==> src/rtl/uart_pkg.sv <==
// rtl/uart_pkg.sv - shared UART constants and state encoding
// Purpose: the frame constants and FSM state encoding used by uart_tx and uart_rx.
// Ports: none (package).
package uart_pkg;

    localparam int DATA_W     = 8;
    localparam int FRAME_BITS = 10;

    // The receiver decodes the same 2-bit encoding, so the values are pinned.
    typedef enum logic [1:0] {
        ST_IDLE  = 2'b00,
        ST_START = 2'b01,
        ST_DATA  = 2'b10,
        ST_STOP  = 2'b11
    } uart_state_e;

endpackage

==> src/rtl/uart_baud_tick.sv <==
// rtl/uart_baud_tick.sv - per-bit baud counter with last-cycle tick
// Purpose: counts 0..clk_per_bit-1 and flags the final cycle of each serial bit.
// Ports:
//   clk   in  system clock
//   rst   in  synchronous active-high reset
//   clear in  hold the counter at 0 (line idle)
//   tick  out high during the last cycle of a bit period
module uart_baud_tick #(
    parameter int clk_per_bit = 217
) (
    input  logic clk,
    input  logic rst,
    input  logic clear,
    output logic tick
);

    localparam int CNT_W = (clk_per_bit > 1) ? $clog2(clk_per_bit) : 1;
    localparam logic [CNT_W-1:0] LAST = CNT_W'(clk_per_bit - 1);

    logic [CNT_W-1:0] cnt_q;
    logic [CNT_W-1:0] cnt_d;

    always_comb begin
        tick  = !clear && (cnt_q == LAST);
        cnt_d = cnt_q + CNT_W'(1);
        // Wrap at the bit boundary so the next bit starts from 0.
        if (clear || tick) begin
            cnt_d = '0;
        end
    end

    always_ff @(posedge clk) begin
        if (rst) begin
            cnt_q <= '0;
        end else begin
            cnt_q <= cnt_d;
        end
    end

endmodule

==> src/rtl/uart_tx.sv <==
// rtl/uart_tx.sv - 8N1 UART transmitter with one-entry holding register
// Purpose: serialises bytes as start + 8 data bits (LSB first) + stop, gapless
//          back-to-back when a byte is waiting in the holding register.
// Ports:
//   clk       in  system clock
//   rst       in  synchronous active-high reset
//   tx_data   in  byte to send, sampled on the accept edge
//   tx_valid  in  upstream offers tx_data
//   tx_ready  out holding register empty, byte can be accepted
//   serialOut out registered UART line, idle high
//   tx_busy   out a frame is in progress
//   tx_done   out one-cycle pulse after a stop bit completes
module uart_tx
    import uart_pkg::*;
#(
    parameter int clk_per_bit = 217
) (
    input  logic              clk,
    input  logic              rst,
    input  logic [DATA_W-1:0] tx_data,
    input  logic              tx_valid,
    output logic              tx_ready,
    output logic              serialOut,
    output logic              tx_busy,
    output logic              tx_done
);

    uart_state_e       state_q, state_d;
    logic [DATA_W-1:0] shift_q, shift_d;
    logic [DATA_W-1:0] hold_q, hold_d;
    logic              hold_full_q, hold_full_d;
    logic [2:0]        idx_q, idx_d;
    logic              serial_q, serial_d;
    logic              busy_q, busy_d;
    logic              done_q, done_d;

    logic tick;
    logic accept;
    logic load_direct;

    uart_baud_tick #(
        .clk_per_bit(clk_per_bit)
    ) u_baud (
        .clk  (clk),
        .rst  (rst),
        .clear(state_q == ST_IDLE),
        .tick (tick)
    );

    always_comb begin
        // tx_ready depends only on the hold register, never on tx_valid.
        accept      = tx_valid && !hold_full_q;
        load_direct = 1'b0;
        state_d     = state_q;
        shift_d     = shift_q;
        hold_d      = hold_q;
        hold_full_d = hold_full_q;
        idx_d       = idx_q;

        case (state_q)
            ST_IDLE: begin
                idx_d = 3'd0;
                if (accept) begin
                    load_direct = 1'b1;
                    shift_d     = tx_data;
                    state_d     = ST_START;
                end
            end
            ST_START: begin
                if (tick) begin
                    state_d = ST_DATA;
                    idx_d   = 3'd0;
                end
            end
            ST_DATA: begin
                if (tick) begin
                    shift_d = shift_q >> 1;
                    idx_d   = idx_q + 3'd1;   // 7 wraps to 0 on the way into STOP
                    if (idx_q == 3'd7) begin
                        state_d = ST_STOP;
                    end
                end
            end
            ST_STOP: begin
                if (tick) begin
                    if (hold_full_q) begin
                        shift_d     = hold_q;
                        hold_full_d = 1'b0;
                        state_d     = ST_START;
                    end else if (accept) begin
                        load_direct = 1'b1;
                        shift_d     = tx_data;
                        state_d     = ST_START;
                    end else begin
                        state_d = ST_IDLE;
                    end
                end
            end
            default: state_d = ST_IDLE;
        endcase

        // Anything accepted that the shifter cannot take right now is parked.
        if (accept && !load_direct) begin
            hold_d      = tx_data;
            hold_full_d = 1'b1;
        end

        // Outputs are computed from the next state so they line up with it.
        case (state_d)
            ST_START: serial_d = 1'b0;
            ST_DATA:  serial_d = shift_d[0];
            default:  serial_d = 1'b1;
        endcase
        busy_d = (state_d != ST_IDLE);
        done_d = (state_q == ST_STOP) && tick;
    end

    always_ff @(posedge clk) begin
        if (rst) begin
            state_q     <= ST_IDLE;
            shift_q     <= '0;
            hold_q      <= '0;
            hold_full_q <= 1'b0;
            idx_q       <= 3'd0;
            serial_q    <= 1'b1;
            busy_q      <= 1'b0;
            done_q      <= 1'b0;
        end else begin
            state_q     <= state_d;
            shift_q     <= shift_d;
            hold_q      <= hold_d;
            hold_full_q <= hold_full_d;
            idx_q       <= idx_d;
            serial_q    <= serial_d;
            busy_q      <= busy_d;
            done_q      <= done_d;
        end
    end

    assign tx_ready  = !hold_full_q;
    assign serialOut = serial_q;
    assign tx_busy   = busy_q;
    assign tx_done   = done_q;

endmodule

==> config.mk <==
export PLATFORM = asap7
export DESIGN_NAME = uart_tx
export DESIGN_NICKNAME = d
export VERILOG_FILES = /design/src/rtl/uart_pkg.sv /design/src/rtl/uart_baud_tick.sv /design/src/rtl/uart_tx.sv
export SDC_FILE = /design/constraint.sdc
export NUM_CORES = 1
export LEC_CHECK = 0
export ABC_AREA = 1
export BUFFER_PORTS_ARGS = -buffer_cell BUFx2_ASAP7_75t_R
export CORE_ASPECT_RATIO = 0.75
export CORE_MARGIN = 1
export CORE_UTILIZATION = 51
export CORNER = BC
export CTS_BUF_LIST = BUFx8_ASAP7_75t_R
export DETAILED_ROUTE_END_ITERATION = 10
export PLACE_DENSITY = 0.8
export SYNTH_ARGS = -nofsm -noshare
export SYNTH_HDL_FRONTEND = slang
export SYNTH_SLANG_ARGS = --single-unit
export TNS_END_PERCENT = 1
==> constraint.sdc <==
# times in ps, capacitances in fF
create_clock -name clk -period 400 [get_ports clk]
set_input_delay 20 -clock clk [delete_from_list [all_inputs] [get_ports clk]]
set_output_delay 20 -clock clk [all_outputs]
set_load 1 [all_outputs]
==> asap7_excerpts/config.mk <==
# Some lines of asap7/config.mk
# The design's config.mk overrides what is set with ?=.
export DONT_USE_CELLS          = *x1p*_ASAP7* *xp*_ASAP7*
export DONT_USE_CELLS          += SDF* ICG*
export IO_PLACER_H             ?= M4
export IO_PLACER_V             ?= M5
export MIN_ROUTING_LAYER       ?= M2
export MIN_CLK_ROUTING_LAYER   ?= M4
export MAX_ROUTING_LAYER       ?= M7
==> asap7_excerpts/tech.lef <==
# Some lines of asap7/lef/asap7_tech_1x_201209.lef
LAYER M2
  TYPE ROUTING ;
  DIRECTION HORIZONTAL ;
  WIDTH 0.018 ;
  PITCH 0.045 0.036 ;
END M2
LAYER M3
  TYPE ROUTING ;
  DIRECTION VERTICAL ;
  PITCH 0.036 ;
  WIDTH 0.018 ;
END M3
LAYER M4
  TYPE ROUTING ;
  DIRECTION HORIZONTAL ;
  PITCH 0.048 ;
  WIDTH 0.024 ;
END M4
LAYER M5
  TYPE ROUTING ;
  DIRECTION VERTICAL ;
  PITCH 0.048 ;
  WIDTH 0.024 ;
END M5
LAYER M6
  TYPE ROUTING ;
  DIRECTION HORIZONTAL ;
  PITCH 0.064 ;
  WIDTH 0.032 ;
END M6
LAYER M7
  TYPE ROUTING ;
  DIRECTION VERTICAL ;
  PITCH 0.064 ;
  WIDTH 0.032 ;
  TYPE ROUTING ;
  DIRECTION VERTICAL ;
END M7
# Some lines of asap7/lef/asap7sc7p5t_28_R_1x_220121a.lef
SITE asap7sc7p5t
  CLASS CORE ;
  SIZE 0.054 BY 0.270 ;
END asap7sc7p5t
==> asap7_excerpts/setRC.tcl <==
# Some lines of asap7/setRC.tcl
# kohm/um and fF/um, for estimates until the routed wires are extracted.
set_layer_rc -layer M2 -resistance 4.62311E-02 -capacitance 1.84542E-01
set_layer_rc -layer M3 -resistance 3.63251E-02 -capacitance 1.53955E-01
set_layer_rc -layer M4 -resistance 2.03083E-02 -capacitance 1.89434E-01
set_layer_rc -layer M5 -resistance 1.93005E-02 -capacitance 1.71593E-01
set_layer_rc -layer M6 -resistance 1.18619E-02 -capacitance 1.76146E-01
set_layer_rc -layer M7 -resistance 1.25311E-02 -capacitance 1.47030E-01
set_wire_rc -signal -resistance 3.23151E-02 -capacitance 1.73323E-01
set_wire_rc -clock -resistance 5.13971E-02 -capacitance 1.44549E-01
==> asap7_excerpts/cells.lib <==
/* Excerpt of the cell library that the flow read, with its values unchanged. Cells: for some kinds
   of gate, the type with the most total area after synthesis (run 1). Some cells of the worst setup
   path after synthesis (run 1) are included. Some of that path's arcs have their delay table, with
   only the index points near the path's slews and loads. Where several tables fit an arc's edges,
   the slowest sets its delay; tables that set no delay on this path are left out. The other tables
   are samples, cut to their first index points. Units and nominal conditions, the same in each
   file, are given once. Everything else is left out. */
/* asap7/lib/NLDM/asap7sc7p5t_INVBUF_RVT_FF_nldm_220122.lib.gz */
library (asap7sc7p5t_INVBUF_RVT_FF_nldm_211120) {
  delay_model : table_lookup;
  capacitive_load_unit (1,ff);
  leakage_power_unit : "1pW";
  time_unit : "1ps";
  voltage_unit : "1V";
  nom_temperature : 0;
  nom_voltage : 0.77;
  operating_conditions (PVT_0P77V_0C) {
    process : 1;
    temperature : 0;
    voltage : 0.77;
  }
  lu_table_template (delay_template_7x7_x1) {
    variable_1 : input_net_transition;
    variable_2 : total_output_net_capacitance;
  }
  cell (BUFx6f_ASAP7_75t_R) {
    area : 0.1458;
    pin (Y) {
      direction : output;
      function : "A";
      max_capacitance : 184.32;
      timing () {
        related_pin : "A";
        timing_sense : positive_unate;
        timing_type : combinational;
        cell_fall (delay_template_7x7_x1) {
          index_1 ("20, 40");
          index_2 ("2.88, 5.76, 11.52");
          values ( \
            "16.4406, 18.0847, 20.795", \
            "20.8547, 22.59, 25.426" \
          );
        }
      }
    }
    pin (A) {
      direction : input;
      capacitance : 1.33316;
      rise_capacitance : 1.33316;
      fall_capacitance : 1.32962;
    }
  }
  cell (INVx4_ASAP7_75t_R) {
    area : 0.08748;
    pin (Y) {
      direction : output;
      function : "!A";
      max_capacitance : 184.32;
      timing () {
        related_pin : "A";
        timing_sense : negative_unate;
        timing_type : combinational;
        cell_rise (delay_template_7x7_x1) {
          index_1 ("10, 20, 40");
          index_2 ("2.88, 5.76, 11.52");
          values ( \
            "6.37304, 8.66203, 12.5825", \
            "8.36715, 11.3592, 15.9754", \
            "11.0882, 15.041, 21.2557" \
          );
        }
      }
    }
    pin (A) {
      direction : input;
      capacitance : 2.5933;
      rise_capacitance : 2.5933;
      fall_capacitance : 2.58961;
    }
  }
}
/* asap7/lib/NLDM/asap7sc7p5t_OA_RVT_FF_nldm_211120.lib.gz */
library (asap7sc7p5t_OA_RVT_FF_nldm_211120) {
  lu_table_template (delay_template_7x7_x1) {
    variable_1 : input_net_transition;
    variable_2 : total_output_net_capacitance;
  }
  cell (OA211x2_ASAP7_75t_R) {
    area : 0.11664;
    pin (Y) {
      direction : output;
      function : "(A1 * B * C) + (A2 * B * C)";
      max_capacitance : 92.16;
      timing () {
        related_pin : "B";
        timing_sense : positive_unate;
        timing_type : combinational;
        when : "(A1 * !A2 * C)";
        cell_rise (delay_template_7x7_x1) {
          index_1 ("10, 20, 40");
          index_2 ("1.44, 2.88, 5.76");
          values ( \
            "21.0047, 23.8775, 28.6563", \
            "23.1398, 26.0131, 30.7879", \
            "26.4805, 29.3783, 34.2161" \
          );
        }
      }
    }
    pin (A1) {
      direction : input;
      capacitance : 0.541166;
      rise_capacitance : 0.536639;
      fall_capacitance : 0.541166;
    }
    pin (A2) {
      direction : input;
      capacitance : 0.570419;
      rise_capacitance : 0.570067;
      fall_capacitance : 0.570419;
    }
    pin (B) {
      direction : input;
      capacitance : 0.437017;
      rise_capacitance : 0.437017;
      fall_capacitance : 0.430291;
    }
    pin (C) {
      direction : input;
      capacitance : 0.447261;
      rise_capacitance : 0.447261;
      fall_capacitance : 0.439142;
    }
  }
}
/* asap7/lib/NLDM/asap7sc7p5t_SIMPLE_RVT_FF_nldm_211120.lib.gz */
library (asap7sc7p5t_SIMPLE_RVT_FF_nldm_250407) {
  lu_table_template (delay_template_7x7) {
    variable_1 : input_net_transition;
    variable_2 : total_output_net_capacitance;
  }
  cell (NAND2x1_ASAP7_75t_R) {
    area : 0.08748;
    cell_leakage_power : 73.0228;
    leakage_power () {
      value : 73.0228;
    }
    pin (Y) {
      direction : output;
      function : "(!A) + (!B)";
      max_capacitance : 46.08;
    }
    pin (A) {
      direction : input;
      capacitance : 1.07898;
      rise_capacitance : 1.07898;
      fall_capacitance : 1.04531;
    }
    pin (B) {
      direction : input;
      capacitance : 1.08055;
      rise_capacitance : 1.07894;
      fall_capacitance : 1.08055;
    }
  }
  cell (NAND2x2_ASAP7_75t_R) {
    area : 0.1458;
    pin (Y) {
      direction : output;
      function : "(!A) + (!B)";
      max_capacitance : 92.16;
      timing () {
        related_pin : "A";
        timing_sense : negative_unate;
        timing_type : combinational;
        cell_rise (delay_template_7x7) {
          index_1 ("10, 20");
          index_2 ("1.44, 2.88");
          values ( \
            "9.34862, 11.3785", \
            "12.2252, 14.6549" \
          );
        }
      }
      timing () {
        related_pin : "B";
        timing_sense : negative_unate;
        timing_type : combinational;
        cell_fall (delay_template_7x7) {
          index_1 ("10, 20, 40");
          index_2 ("2.88, 5.76, 11.52");
          values ( \
            "8.18775, 11.2237, 17.1119", \
            "10.1078, 13.9841, 20.1783", \
            "12.4305, 17.5801, 25.558" \
          );
        }
      }
    }
    pin (A) {
      direction : input;
      capacitance : 2.09909;
      rise_capacitance : 2.09909;
      fall_capacitance : 2.03619;
    }
    pin (B) {
      direction : input;
      capacitance : 2.22176;
      rise_capacitance : 2.21795;
      fall_capacitance : 2.22176;
    }
  }
  cell (NOR2x1_ASAP7_75t_R) {
    area : 0.08748;
    cell_leakage_power : 45.8729;
    leakage_power () {
      value : 45.8729;
    }
    pin (Y) {
      direction : output;
      function : "(!A * !B)";
      max_capacitance : 46.08;
    }
    pin (A) {
      direction : input;
      capacitance : 1.08944;
      rise_capacitance : 1.05275;
      fall_capacitance : 1.08944;
    }
    pin (B) {
      direction : input;
      capacitance : 1.10419;
      rise_capacitance : 1.10419;
      fall_capacitance : 1.10223;
    }
  }
  cell (NOR2x2_ASAP7_75t_R) {
    area : 0.1458;
    pin (Y) {
      direction : output;
      function : "(!A * !B)";
      max_capacitance : 92.16;
      timing () {
        related_pin : "B";
        timing_sense : negative_unate;
        timing_type : combinational;
        cell_fall (delay_template_7x7) {
          index_1 ("10, 20");
          index_2 ("1.44, 2.88, 5.76, 11.52");
          values ( \
            "7.20706, 9.18673, 12.7118, 19.545", \
            "8.93499, 11.553, 15.7468, 22.679" \
          );
        }
      }
    }
    pin (A) {
      direction : input;
      capacitance : 2.10831;
      rise_capacitance : 2.03878;
      fall_capacitance : 2.10831;
    }
    pin (B) {
      direction : input;
      capacitance : 2.22658;
      rise_capacitance : 2.22658;
      fall_capacitance : 2.22236;
    }
  }
}
/* asap7/lib/NLDM/asap7sc7p5t_SEQ_RVT_FF_nldm_220123.lib */
library (asap7sc7p5t_SEQ_RVT_FF_nldm_220123) {
  lu_table_template (delay_template_7x7) {
    variable_1 : input_net_transition;
    variable_2 : total_output_net_capacitance;
  }
  power_lut_template (passive_power_template_7x1) {
    variable_1 : input_transition_time;
  }
  cell (DFFHQNx1_ASAP7_75t_R) {
    area : 0.2916;
    leakage_power () {
      value : 150.698;
    }
    pin (QN) {
      direction : output;
      function : "IQN";
      max_capacitance : 46.08;
      timing () {
        related_pin : "CLK";
        timing_sense : non_unate;
        timing_type : rising_edge;
        cell_fall (delay_template_7x7) {
          index_1 ("5, 10");
          index_2 ("1.44, 2.88, 5.76, 11.52");
          values ( \
            "35.789, 41.5655, 50.4255, 65.2031", \
            "37.3171, 43.095, 51.954, 66.7169" \
          );
        }
      }
    }
    pin (CLK) {
      direction : input;
      capacitance : 0.52201;
      rise_capacitance : 0.517449;
      fall_capacitance : 0.52201;
      internal_power () {
        when : "(!D * !QN)";
        fall_power (passive_power_template_7x1) {
          index_1 ("5, 10");
          values ( \
            "0.729938, 0.724046" \
          );
        }
      }
    }
    pin (D) {
      direction : input;
      capacitance : 0.62135;
      rise_capacitance : 0.62135;
      fall_capacitance : 0.619256;
    }
    ff (IQN,IQNN) {
      clocked_on : "CLK";
      next_state : "!D";
    }
  }
}
* Cells and area after synthesis (run 1), for the excerpt's cell types
** Instances and area
- DFFHQNx1 :: count 33, area 9.623 um^2
- NOR2x1 :: count 36, area 3.149 um^2
- NAND2x1 :: count 27, area 2.362 um^2
- OA211x2 :: count 10, area 1.166 um^2
- NAND2x2 :: count 5, area 0.729 um^2
- NOR2x2 :: count 4, area 0.583 um^2
- BUFx6f :: count 1, area 0.146 um^2
- INVx4 :: count 1, area 0.087 um^2
- types not in the excerpt (21) :: count 119, area 10.366 um^2
- total :: count 236, area 28.212 um^2

* Cell delays on the worst setup path before layout (run 1)
OpenSTA, ideal clock, no wires.
** Launch
- Path kind :: reg-to-reg
- Clock arrival at the launching flip-flop :: 0.0 ps
** Arcs
- DFFHQNx1 :: pins CLK -> QN, transitions rise -> fall, input slew 0.0 ps, fanout 3, load capacitance 4.68 fF, arc delay 45.6 ps
- INVx4 :: pins A -> Y, transitions fall -> rise, input slew 33.2 ps, fanout 4, load capacitance 4.05 fF, arc delay 11.6 ps
- NOR2x2 :: pins B -> Y, transitions rise -> fall, input slew 14.0 ps, fanout 3, load capacitance 3.77 fF, arc delay 11.3 ps
- NAND2x2 :: pins A -> Y, transitions fall -> rise, input slew 17.4 ps, fanout 1, load capacitance 2.23 fF, arc delay 12.8 ps
- NOR2x2 :: pins B -> Y, transitions rise -> fall, input slew 14.2 ps, fanout 7, load capacitance 7.19 fF, arc delay 15.7 ps
- NAND2x2 :: pins B -> Y, transitions fall -> rise, input slew 23.3 ps, fanout 4, load capacitance 5.01 fF, arc delay 17.1 ps
- NAND2x2 :: pins B -> Y, transitions rise -> fall, input slew 24.8 ps, fanout 7, load capacitance 7.81 fF, arc delay 17.2 ps
- BUFx6f :: pins A -> Y, transitions fall -> fall, input slew 24.0 ps, fanout 10, load capacitance 6.72 fF, arc delay 19.4 ps
- NAND2x1 :: pins B -> Y, transitions fall -> rise, input slew 9.6 ps, fanout 1, load capacitance 0.44 fF, arc delay 6.9 ps
- OA211x2 :: pins B -> Y, transitions rise -> rise, input slew 11.8 ps, fanout 1, load capacitance 0.62 fF, arc delay 19.7 ps
** End of the path
- Arrival :: 177.3 ps
- Data required time :: 384.8 ps
- Setup slack :: 207.5 ps

==> results of run 1 <==
## worst max-delay path: cells and delay by family (launching register included)
kind / cells / cell delay [ps]
buffers and inverters: 2 / 25
and+or+nand+nor: 5 / 77
DFF: 1 / 51
AOI/OAI and AO/OA: 2 / 29
## through the flow
| stage | hold WS (ps) | worst slack (ps) | instances | area (um^2) | util, % |
|---|---|---|---|---|---|
| 3_5_place_dp | 43.7 | 202 | 291 | 30.1 | 56.8 |
| 6_report | 5.39 | 206 | 299 | 31.4 | 59.2 |
| 4_1_cts | 4.93 | 207 | 299 | 31.4 | 59.2 |
| 3_3_place_gp | 43.6 | 203 | 291 | 30.1 | 56.8 |
| 2_1_floorplan | 24.8 | 208 | 236 | 28.2 | - |
| 5_1_grt | 4.03 | 198 | 299 | 31.4 | 59.2 |
## synth_stat cells (all sizes together)
cell    instances  share of area, %
AOI22           3               1.6
AO21           21               6.5
OA211          10               4.1
OAI21           6               2.5
OA21            9               3.3
NAND3           1              0.57
OR4             1              0.36
AND3           12               3.7
XOR2            1              0.57
AND2            7               2.4
BUF             5               1.7
AOI21          13               5.4
NOR3            1              0.57
INV            35               6.0
OR2             1              0.31
OAI22           3               1.6
NOR2           40                13
OR3             1              0.31
DFFHQN         33                34
AND4            1              0.36
NAND2          32                11
## per-layer routing
layer  track usage (%)  routed length, um  vias to the layer above
M1                   -                  -                      799
M2                19.5                225                     1014
M3                12.0                195                       99
M4                3.06                 54                       15
M5                2.56                 13                        0
M6                   0                  0                        0
M7                   0                  0                        -
## placed cells by master (no fill, tap or decap)
| cell type | instances |
|---|---|
| AND2x2 | 6 |
| AND2x4 | 1 |
| AND3x1 | 12 |
| AND4x1 | 1 |
| AO21x1 | 21 |
| AOI21x1 | 13 |
| AOI22x1 | 3 |
| BUFx2 | 14 |
| BUFx8 | 7 |
| DFFHQNx1 | 33 |
| INVx1 | 29 |
| INVx2 | 3 |
| INVx3 | 3 |
| INVx4 | 1 |
| NAND2x1 | 27 |
| NAND2x2 | 5 |
| NAND3x1 | 1 |
| NOR2x1 | 36 |
| NOR2x2 | 4 |
| NOR3x1 | 1 |
| OA211x2 | 10 |
| OA21x2 | 9 |
| OAI21x1 | 6 |
| OAI22x1 | 3 |
| OR2x2 | 1 |
| OR3x1 | 1 |
| OR4x1 | 1 |
| XOR2x2 | 1 |
## area by class of cell
cell class | count | area share, %
multi-input cells | 163 | 52.3
flip-flops and latches | 33 | 30.7
inverters | 35 | 5.39
well taps | 46 | 4.28
clock buffers | 7 | 3.90
repair buffers | 14 | 3.25
clock inverters | 1 | 0.186
## how the worst max path moves through the flow
stage                     slack, ps  cells past startpoint                        from                       to
after floorplan                 208                      9  u_baud.cnt_q[2]$_SDFF_PP0_   hold_q[5]$_SDFFE_PP0P_
after global placement          203                      6    hold_full_q$_SDFFE_PP0P_   hold_q[4]$_SDFFE_PP0P_
after detailed placement        202                      6    hold_full_q$_SDFFE_PP0P_   hold_q[3]$_SDFFE_PP0P_
after CTS                       207                      9  u_baud.cnt_q[2]$_SDFF_PP0_  shift_q[7]$_SDFFE_PP0P_
after global routing            198                      9  u_baud.cnt_q[2]$_SDFF_PP0_  shift_q[4]$_SDFFE_PP0P_
final                           206                      9  u_baud.cnt_q[2]$_SDFF_PP0_  shift_q[4]$_SDFFE_PP0P_
## power by group through the flow
stage,Sequential (uW),Clock (uW),Combinational [uW]
after floorplan,147,0,52.8
after global placement,149,0,57.9
after detailed placement,149,0,58.1
after CTS,146,126,58.3
after global routing,146,131,61.1
final,146,126,58.3
## flip-flops by register name, indices dropped and copies added (netlist names)
register,flops
hold_q,8
shift_q,8
u_baud.cnt_q,8
idx_q,3
state_q,2
hold_full_q,1
serialOut,1
tx_busy,1
tx_done,1
## cell families after synthesis
family | synth area share (%)
buffers and inverters | 7.70
flip-flops | 34.1
AND/OR/NAND/NOR | 32.8
AO/OA/AOI/OAI | 24.9
XOR/XNOR | 0.568
==> results_dict.tcl, run 1 <==
set metrics [dict create \
    start_kind "flip-flop" \
    rrSetupSlack_ps 206 \
    cts_root_buf "BUFx8" \
    finalHoldViolations 0 \
    rr_startpoint "u_baud.cnt_q[2]$_SDFF_PP0_" \
    cts_tree "built" \
    synth_sequential_area_ratio_pct 34.1 \
    leakage_uw 0.0185 \
    dieHeight_um 8.44 \
    regArea_um2 9.62 \
    setup_violations 0 \
    clk_path_buf_depth 2 \
    routed_wl_um 488 \
    power_frac_seq_pct 44.1 \
    grtUsageTotal_pct 7.55 \
    n_antenna_cell 0 \
    wl_per_cell_um 1.63 \
    reg2reg_to "shift_q[4]$_SDFFE_PP0P_" \
    cts_resized 0 \
    fin_nets 263 \
    fillers 269 \
    via_per_inst 6.44 \
    drv_cap 0 \
    std_cell_rows 23 \
    worst_slew_pin_slew_ps 70.2 \
    finClkSkew_ps 1.38 \
    holdCritPathClass "input port to flip-flop" \
    drtPass1Iterations 3 \
    critPathMaxFanout 8 \
    required_ps 427 \
    setup_tns_ps 0 \
    worstPathCellList "INVx4, NOR2x2, NAND2x2, NOR2x2, NOR2x1, NOR2x2, INVx3, AO21x1, AOI21x1" \
    synth_cells 236 \
    die_w_um 10.6 \
    cts_sinks 33 \
    yosysUniqueCellTypes 29 \
    drc 0 \
    grt_overflow 0 \
    cp-end-kind "flip-flop" \
    swShare_pct 26.8 \
    arrival_ps 221 \
    grt_pass1_wl_um 831 \
    cp_slowest_cell "DFFHQNx1" \
    portBuffers 14 \
    maxSlewHeadroom_pct 78.1 \
    dp_hpwl_um 374 \
    num_vias 1927 \
    min_path_cells 2 \
    p_comb_share_pct 17.7 \
    grt_pass1_vias 1781 \
    reg2regPathDepth 9 \
    synth_area_um2 28.2 \
    die_area_um2 89.4 \
    syn-mean-instance-area_um2 0.120 \
    cts.reportedPaths.clkPinSlew_ps 11 \
    multiInputGateArea_um2 16.4 \
    max_stage_delay_ps 51 \
    ys_warn_count 1 \
    ys_ff_latch 33 \
    clock_latency_ps 36 \
    rsz0062_at_grt "no" \
    post-cts-setup-buffers 0 \
    start_util_pct 53.2 \
    synth_fp_nets 247 \
    p_int_uw 241 \
    cts_max_level 2 \
    status "completed" \
    drtIter0Drc 44 \
    ios 15 \
    power.switching_uw 88.5 \
    whs_endpoint "hold_q[7]$_SDFFE_PP0P_" \
    ir_worst_vdd_v 0.00332 \
    gp_congestion 0.526 \
    core_area_um2 53.0 \
    pwr_density_cell_nw_per_um2 10500 \
    p_clk_share_pct 38.2 \
    layout-drive-gt1-share_pct 25.7 \
    path_common_cell "NOR2x2" \
    min_from "tx_data[7]" \
    cts_buffers 5 \
    slew_viol_final 0 \
    grt_max_degree 18 \
    timing.fmax_ghz 5.14 \
    cts.hold.buffers_added 0 \
    worstSetupPathType "flip-flop to flip-flop" \
    syn_to_final_growth_pct 11.2 \
    fin_crit_ps 194 \
    antenna_left 0 \
    power_uw 330 \
    final.period_utilization_pct 48.6 \
]
Power figures use the tool's default switching activity.
==> run 2, diff against run 1 <==
--- a/config.mk
+++ b/config.mk
@@ -5,7 +5,7 @@
 export SDC_FILE = /design/constraint.sdc
 export NUM_CORES = 1
 export LEC_CHECK = 0
-export ABC_AREA = 1
+export ABC_AREA = 0
 export BUFFER_PORTS_ARGS = -buffer_cell BUFx2_ASAP7_75t_R
 export CORE_ASPECT_RATIO = 0.75
 export CORE_MARGIN = 1
==> constraint.sdc (replaced) <==
# times in ps, capacitances in fF
create_clock -name clk -period 200 [get_ports clk]
set_input_delay 10 -clock clk [delete_from_list [all_inputs] [get_ports clk]]
set_output_delay 10 -clock clk [all_outputs]
set_load 1 [all_outputs]
==> run 2 against run 1 <==
First-iteration DRC count down 32%. Combinational power up 53%. Total power up 82%. Non-clock buffer count up 34. Largest cell class unchanged. Critical path depth down 2. Critical path type unchanged.
==> results_dict.tcl, run 2 <==
set metrics [dict create \
    status "completed" \
    synth_sequential_area_ratio_pct 37.5 \
    drv_cap 0 \
    clock_latency_ps 36 \
    portBuffers 14 \
    grt_max_degree 20 \
    cp_slowest_cell "DFFHQNx1" \
    die_w_um 10.2 \
    pre_cts_ws_ps 3.08 \
    required_ps 226 \
    yosysUniqueCellTypes 34 \
    regArea_um2 9.62 \
    ys_warn_count 1 \
    power_frac_seq_pct 46.6 \
    p_clk_share_pct 38.5 \
    gp_congestion 0.561 \
    num_vias 1942 \
    cts.reportedPaths.clkPinSlew_ps 11 \
    start_kind "flip-flop" \
    cts_resized 0 \
    min_from "rst" \
    drtPass1Iterations 3 \
    cts_max_level 2 \
    arrival_ps 220 \
    fillers 243 \
    maxSlewHeadroom_pct 79.7 \
    ir_worst_vdd_v 0.00613 \
    layout_setup_ws_ps 5.64 \
    grt_pass1_wl_um 779 \
    mostFrequentLayoutCells "33 x DFFHQNx1, 27 x NAND2x1, 23 x OA211x2, 23 x BUFx2" \
    top_regs "hold_q x8, shift_q x8, u_baud.cnt_q x8" \
    start_util_pct 52.9 \
    clk_path_buf_depth 2 \
    grt_pass1_vias 1775 \
    std_cell_rows 22 \
    cts_tree "built" \
    pwr_density_cell_nw_per_um2 19200 \
    worstPathCellList "INVx1, OR4x2, BUFx3, OR3x1, AO32x1, OA211x2, AOI22x1" \
    fin_crit_ps 194 \
    synth_most_common_cell "DFFHQNx1" \
    fin_nets 256 \
    cts_buffers 5 \
    worstSetupPathType "flip-flop to flip-flop" \
    synth_area_um2 25.6 \
    synth_cells 201 \
    synthTopCellsByCount "33 x DFFHQNx1, 27 x NAND2x1, 23 x OA211x2, 21 x INVx1, 12 x OR3x1" \
    setup_violations 0 \
    layout-drive-gt1-share_pct 43.9 \
    finClkSkew_ps 1.78 \
    ios 15 \
    timing.fmax_ghz 5.15 \
    synth_fp_nets 212 \
    routed_wl_um 488 \
    cts_root_buf "BUFx8" \
    drc 0 \
    power.switching_uw 146 \
    syn-mean-instance-area_um2 0.128 \
    via_per_inst 6.70 \
    core_area_um2 48.4 \
    n_antenna_cell 0 \
    placed_cells 272 \
    cts_sinks 33 \
    final_common_cell "DFFHQNx1" \
    final.period_utilization_pct 97.2 \
    p_int_uw 454 \
    max_stage_delay_ps 39 \
    finalHoldViolations 0 \
    grt_overflow 0 \
    antenna_left 0 \
    async_reset_ff_share_pct 0 \
    worst_slew_pin_slew_ps 64.9 \
    syn_to_final_growth_pct 21.5 \
    synth.area.top_cells "DFFHQNx1 38%, OA211x2 10%, NAND2x1 9.2%" \
    fin_cells 290 \
    leakage_uw 0.0207 \
    rsz0062_at_grt "no" \
    slew_viol_final 0 \
    cp-startpoint "u_baud.cnt_q[2]$_SDFF_PP0_" \
    die_area_um2 82.9 \
    yosysTopAreaCellShare_pct 37.5 \
    critPathMaxFanout 5 \
    dp_hpwl_um 352 \
    swShare_pct 24.3 \
    holdCritPathClass "input port to flip-flop" \
    cp_num_buf_inv 2 \
    dieHeight_um 8.14 \
    multiInputGateArea_um2 14.0 \
    yosys.area.top_type "DFFHQNx1" \
    ys_ff_latch 33 \
    wl_per_cell_um 1.68 \
    rr_startpoint "u_baud.cnt_q[2]$_SDFF_PP0_" \
    synth-main-ff-cell "DFFHQNx1" \
    grtUsageTotal_pct 7.61 \
    path_delay_family "compound AO/OA/AOI/OAI gates" \
    p_comb_share_pct 14.9 \
    drtIter0Drc 30 \
    cp-end-kind "flip-flop" \
]
run 2: cell types whose count changed after synthesis, moves of 4 or more:
cell / change
NOR2x1: -27
AO21x1: -13
OA211x2: +13
OR3x1: +11
AOI21x1: -10
INVx1: -8
OA21x2: -7
NAND2x2: -5
NOR2x2: -4
OAI21x1: -4
run 2: worst register-to-register path, stage by stage (launching register included):
cell and delay, ps:
DFFHQNx1 39, INVx1 9, OR4x2 32, BUFx3 17, OR3x1 24, AO32x1 24
OA211x2 29, AOI22x1 11
run 2: routing by layer:
metal	routed length, um	up-vias	GRT usage [%]
M6	0	0	0
M4	58	15	3.36
M5	17	0	3.19
M3	210	112	13.0
M1	-	787	-
M7	0	-	0
M2	201	1028	18.2
run 2: cells by family (layout without fill, tap and decap cells):
kind of cell | after synthesis | in the layout | share of synthesized area [%]
xor+xnor | 4 | 4 | 2.50
buf+inv | 34 | 79 | 7.79
flops | 33 | 33 | 37.5
simple gates | 76 | 76 | 26.5
fa+ha+maj | 1 | 1 | 0.512
compound gates | 53 | 53 | 25.2
run 2: what timing repair did:
action,in CTS,in global routing
setup buffers,0,1
endpoints found under the hold margin,14,0
endpoints found under the setup margin,0,1
hold buffers,9,0
run 2: cell type report:
type | instances | share of cell area [%]
well taps | 44 | 4.12
inverters | 23 | 3.32
repair buffers | 48 | 13.0
clock buffers | 6 | 3.37
clock inverters | 2 | 0.374
multi-input cells | 134 | 45.0
flip-flops and latches | 33 | 30.9
run 2: metrics by stage:
step | TNS [ps] | util, % | area (um^2) | power, uW | hold slack, ps
after floorplan | -21.7 | - | 25.6 | 355 | 21.1
after global placement | 0 | 60.4 | 29.3 | 371 | 29.4
after detailed placement | 0 | 60.4 | 29.3 | 371 | 29.7
after CTS | 0 | 64.2 | 31.1 | 601 | 2.26
after global routing | 0 | 64.4 | 31.2 | 614 | 2.91
final | 0 | 64.4 | 31.2 | 600 | 2.73
run 2: power groups by stage:
stage / combinational (uW) / sequential, uW / clock, uW
after global routing: 92.5 / 280 / 242
after floorplan: 70.4 / 284 / 0
after CTS: 88.8 / 280 / 232
final: 89.2 / 280 / 231
after global placement: 84.1 / 287 / 0
after detailed placement: 84.5 / 287 / 0
run 2: path summary, 6_finish.rpt:
path / to / slack (ps) / cells past startpoint
max: serialOut$_SDFF_PP1_ / 6 / 7
min: tx_busy$_SDFF_PP0_ / 3 / 3
max reg2reg: serialOut$_SDFF_PP1_ / 6 / 7
min reg2reg: idx_q[1]$_SDFFE_PP0P_ / 45 / 1
==> run 3, diff against run 2 <==
--- a/config.mk
+++ b/config.mk
@@ -8,7 +8,6 @@
 export ABC_AREA = 0
 export BUFFER_PORTS_ARGS = -buffer_cell BUFx2_ASAP7_75t_R
 export CORE_ASPECT_RATIO = 0.75
-export CORE_MARGIN = 1
 export CORE_UTILIZATION = 51
 export CORNER = BC
 export CTS_BUF_LIST = BUFx8_ASAP7_75t_R
==> constraint.sdc (replaced) <==
# times in ps, capacitances in fF
create_clock -name clk -period 200 [get_ports clk]
set_input_delay 30 -clock clk [delete_from_list [all_inputs] [get_ports clk]]
set_output_delay 30 -clock clk [all_outputs]
set_load 1 [all_outputs]
==> run 3 against run 2 <==
Non-clock buffer count fell by 9. First-iteration DRC count rose by 27%. Largest cell class unchanged. Critical path depth did not move. Count of clock-buffer cells in the layout did not move.
==> results_dict.tcl, run 3 (same netlist as run 2, synthesis figures left out) <==
set metrics [dict create \
    antenna_left 0 \
    grt_max_degree 20 \
    wl_per_cell_um 1.70 \
    finClkSkew_ps 1.53 \
    final_common_cell "DFFHQNx1" \
    via_per_inst 6.78 \
    min_from "rst" \
    place_area_um2 29.3 \
    maxSlewHeadroom_pct 79.1 \
    timing.fmax_ghz 5.14 \
    start_kind "flip-flop" \
    cts_buffers 5 \
    gp_congestion 0.561 \
    status "completed" \
    dieHeight_um 8.14 \
    fin_nets 247 \
    grtUsagem2_pct 18.3 \
    ir_worst_vdd_v 0.00610 \
    crit_cells 7 \
    drc 0 \
    fin_crit_ps 194 \
    finalHoldViolations 0 \
    drv_cap 0 \
    rsz0062_at_grt "no" \
    rr_startpoint "u_baud.cnt_q[2]$_SDFF_PP0_" \
    min_path_cells 2 \
    stdcell_area_um2 30.5 \
    slew_viol_final 0 \
    drtPass1Iterations 3 \
    worst_slew_pin_slew_ps 66.8 \
    utilization_pct 63.0 \
    cts.hold.buffers_added 0 \
    cts_sinks 33 \
    die_w_um 10.2 \
    n_antenna_cell 0 \
    critPathMaxFanout 5 \
    setup_violations 0 \
    max_stage_delay_ps 39 \
    cts_max_level 2 \
    holdCritPathClass "input port to flip-flop" \
    path_delay_family "compound AO/OA/AOI/OAI gates" \
    grt_pass1_wl_um 763 \
    cp_slowest_cell "DFFHQNx1" \
    grt-busiest-layer "M2" \
    clk_path_buf_depth 2 \
    portBuffers 14 \
    layout-drive-gt1-share_pct 41.8 \
    grt_overflow 0 \
    final.period_utilization_pct 97.2 \
    cts_root_buf "BUFx8" \
    worstSetupPathType "flip-flop to flip-flop" \
    cp-startpoint "u_baud.cnt_q[2]$_SDFF_PP0_" \
    power_uw 595 \
    die_area_um2 82.9 \
    grtUsageTotal_pct 7.45 \
    required_ps 226 \
    cp_num_buf_inv 2 \
    reg2regPathDepth 7 \
    cts.reportedPaths.clkPinSlew_ps 11 \
    leakage_uw 0.0203 \
    dp_hpwl_um 352 \
    cp-end-kind "flip-flop" \
    m4_usage_pct 3.31 \
    core_area_um2 48.4 \
    worstPathCellList "INVx1, OR4x2, BUFx3, OR3x1, AO32x1, OA211x2, AOI22x1" \
    mostFrequentLayoutCells "33 x DFFHQNx1, 27 x NAND2x1, 23 x OA211x2, 22 x INVx1, 22 x BUFx3" \
    grt_pass1_vias 1725 \
    routed_wl_um 477 \
    placed_cells 272 \
    pwr_density_cell_nw_per_um2 19500 \
    cts_tree "built" \
    num_vias 1906 \
    syn_to_final_growth_pct 19.0 \
    top_regs "hold_q x8, shift_q x8, u_baud.cnt_q x8" \
    clock_latency_ps 36 \
    fin_cells 281 \
    start_util_pct 52.9 \
    ios 15 \
    use_m3_pct 12.4 \
    drtIter0Drc 38 \
    arrival_ps 220 \
    std_cell_rows 22 \
]
-- run 3: cell types whose count changed in the layout (fill, tap and decap cells not counted), sizes merged --
cell / delta
BUF: -9
-- run 3: layout make-up --
cell class,count,area [um^2]
clock inverters,2,0.117
repair buffers,39,3.38
multi-input cells,134,14.0
clock buffers,6,1.05
well taps,44,1.28
flip-flops and latches,33,9.62
inverters,23,1.04
fillers,240,17.9
-- run 3: worst register-to-register path: cells and delay by family, from the launching register on --
kind                   cells  stage delay (ps)
AO/OA/AOI/OAI              3               64
AND/OR/NAND/NOR            2               56
flip-flops                 1               39
buffers and inverters      2               26
-- run 3: final timing paths --
kind	end	slack (ps)
worst max-delay path	serialOut$_SDFF_PP1_	6
worst min-delay path	tx_busy$_SDFF_PP0_	11
worst max register to register	serialOut$_SDFF_PP1_	6
worst min register to register	idx_q[1]$_SDFFE_PP0P_	45
-- run 3: what timing repair did --
action | in CTS | in global routing
endpoints found under the setup margin | 0 | 1
resized for setup | 0 | 0
setup buffers | 0 | 1
-- run 3: power breakdown --
part           switching [uW]  internal [uW]  total [uW]
Clock                    91.3            139         230
Combinational            39.2           46.2        85.4
Sequential               13.4            266         280
Total                     144            451         595
-- run 3: layer usage --
| metal | wire length (um) | vias up | share of wire [%] |
|---|---|---|---|
| M7 | 0 | - | 0 |
| M6 | 0 | 0 | 0 |
| M5 | 14 | 0 | 2.9 |
| M4 | 51 | 15 | 11 |
| M3 | 204 | 108 | 43 |
| M2 | 206 | 1014 | 43 |
| M1 | - | 769 | - |
-- run 3: per-stage QoR --
step,hold WS [ps],setup slack (ps),TNS [ps]
final,11.4,5.57,0
after global routing,11.2,1.15,0
after CTS,10.8,3.29,0
after detailed placement,43.7,3.08,0
after global placement,43.8,4.69,0
after floorplan,41.1,-5.00,-21.7
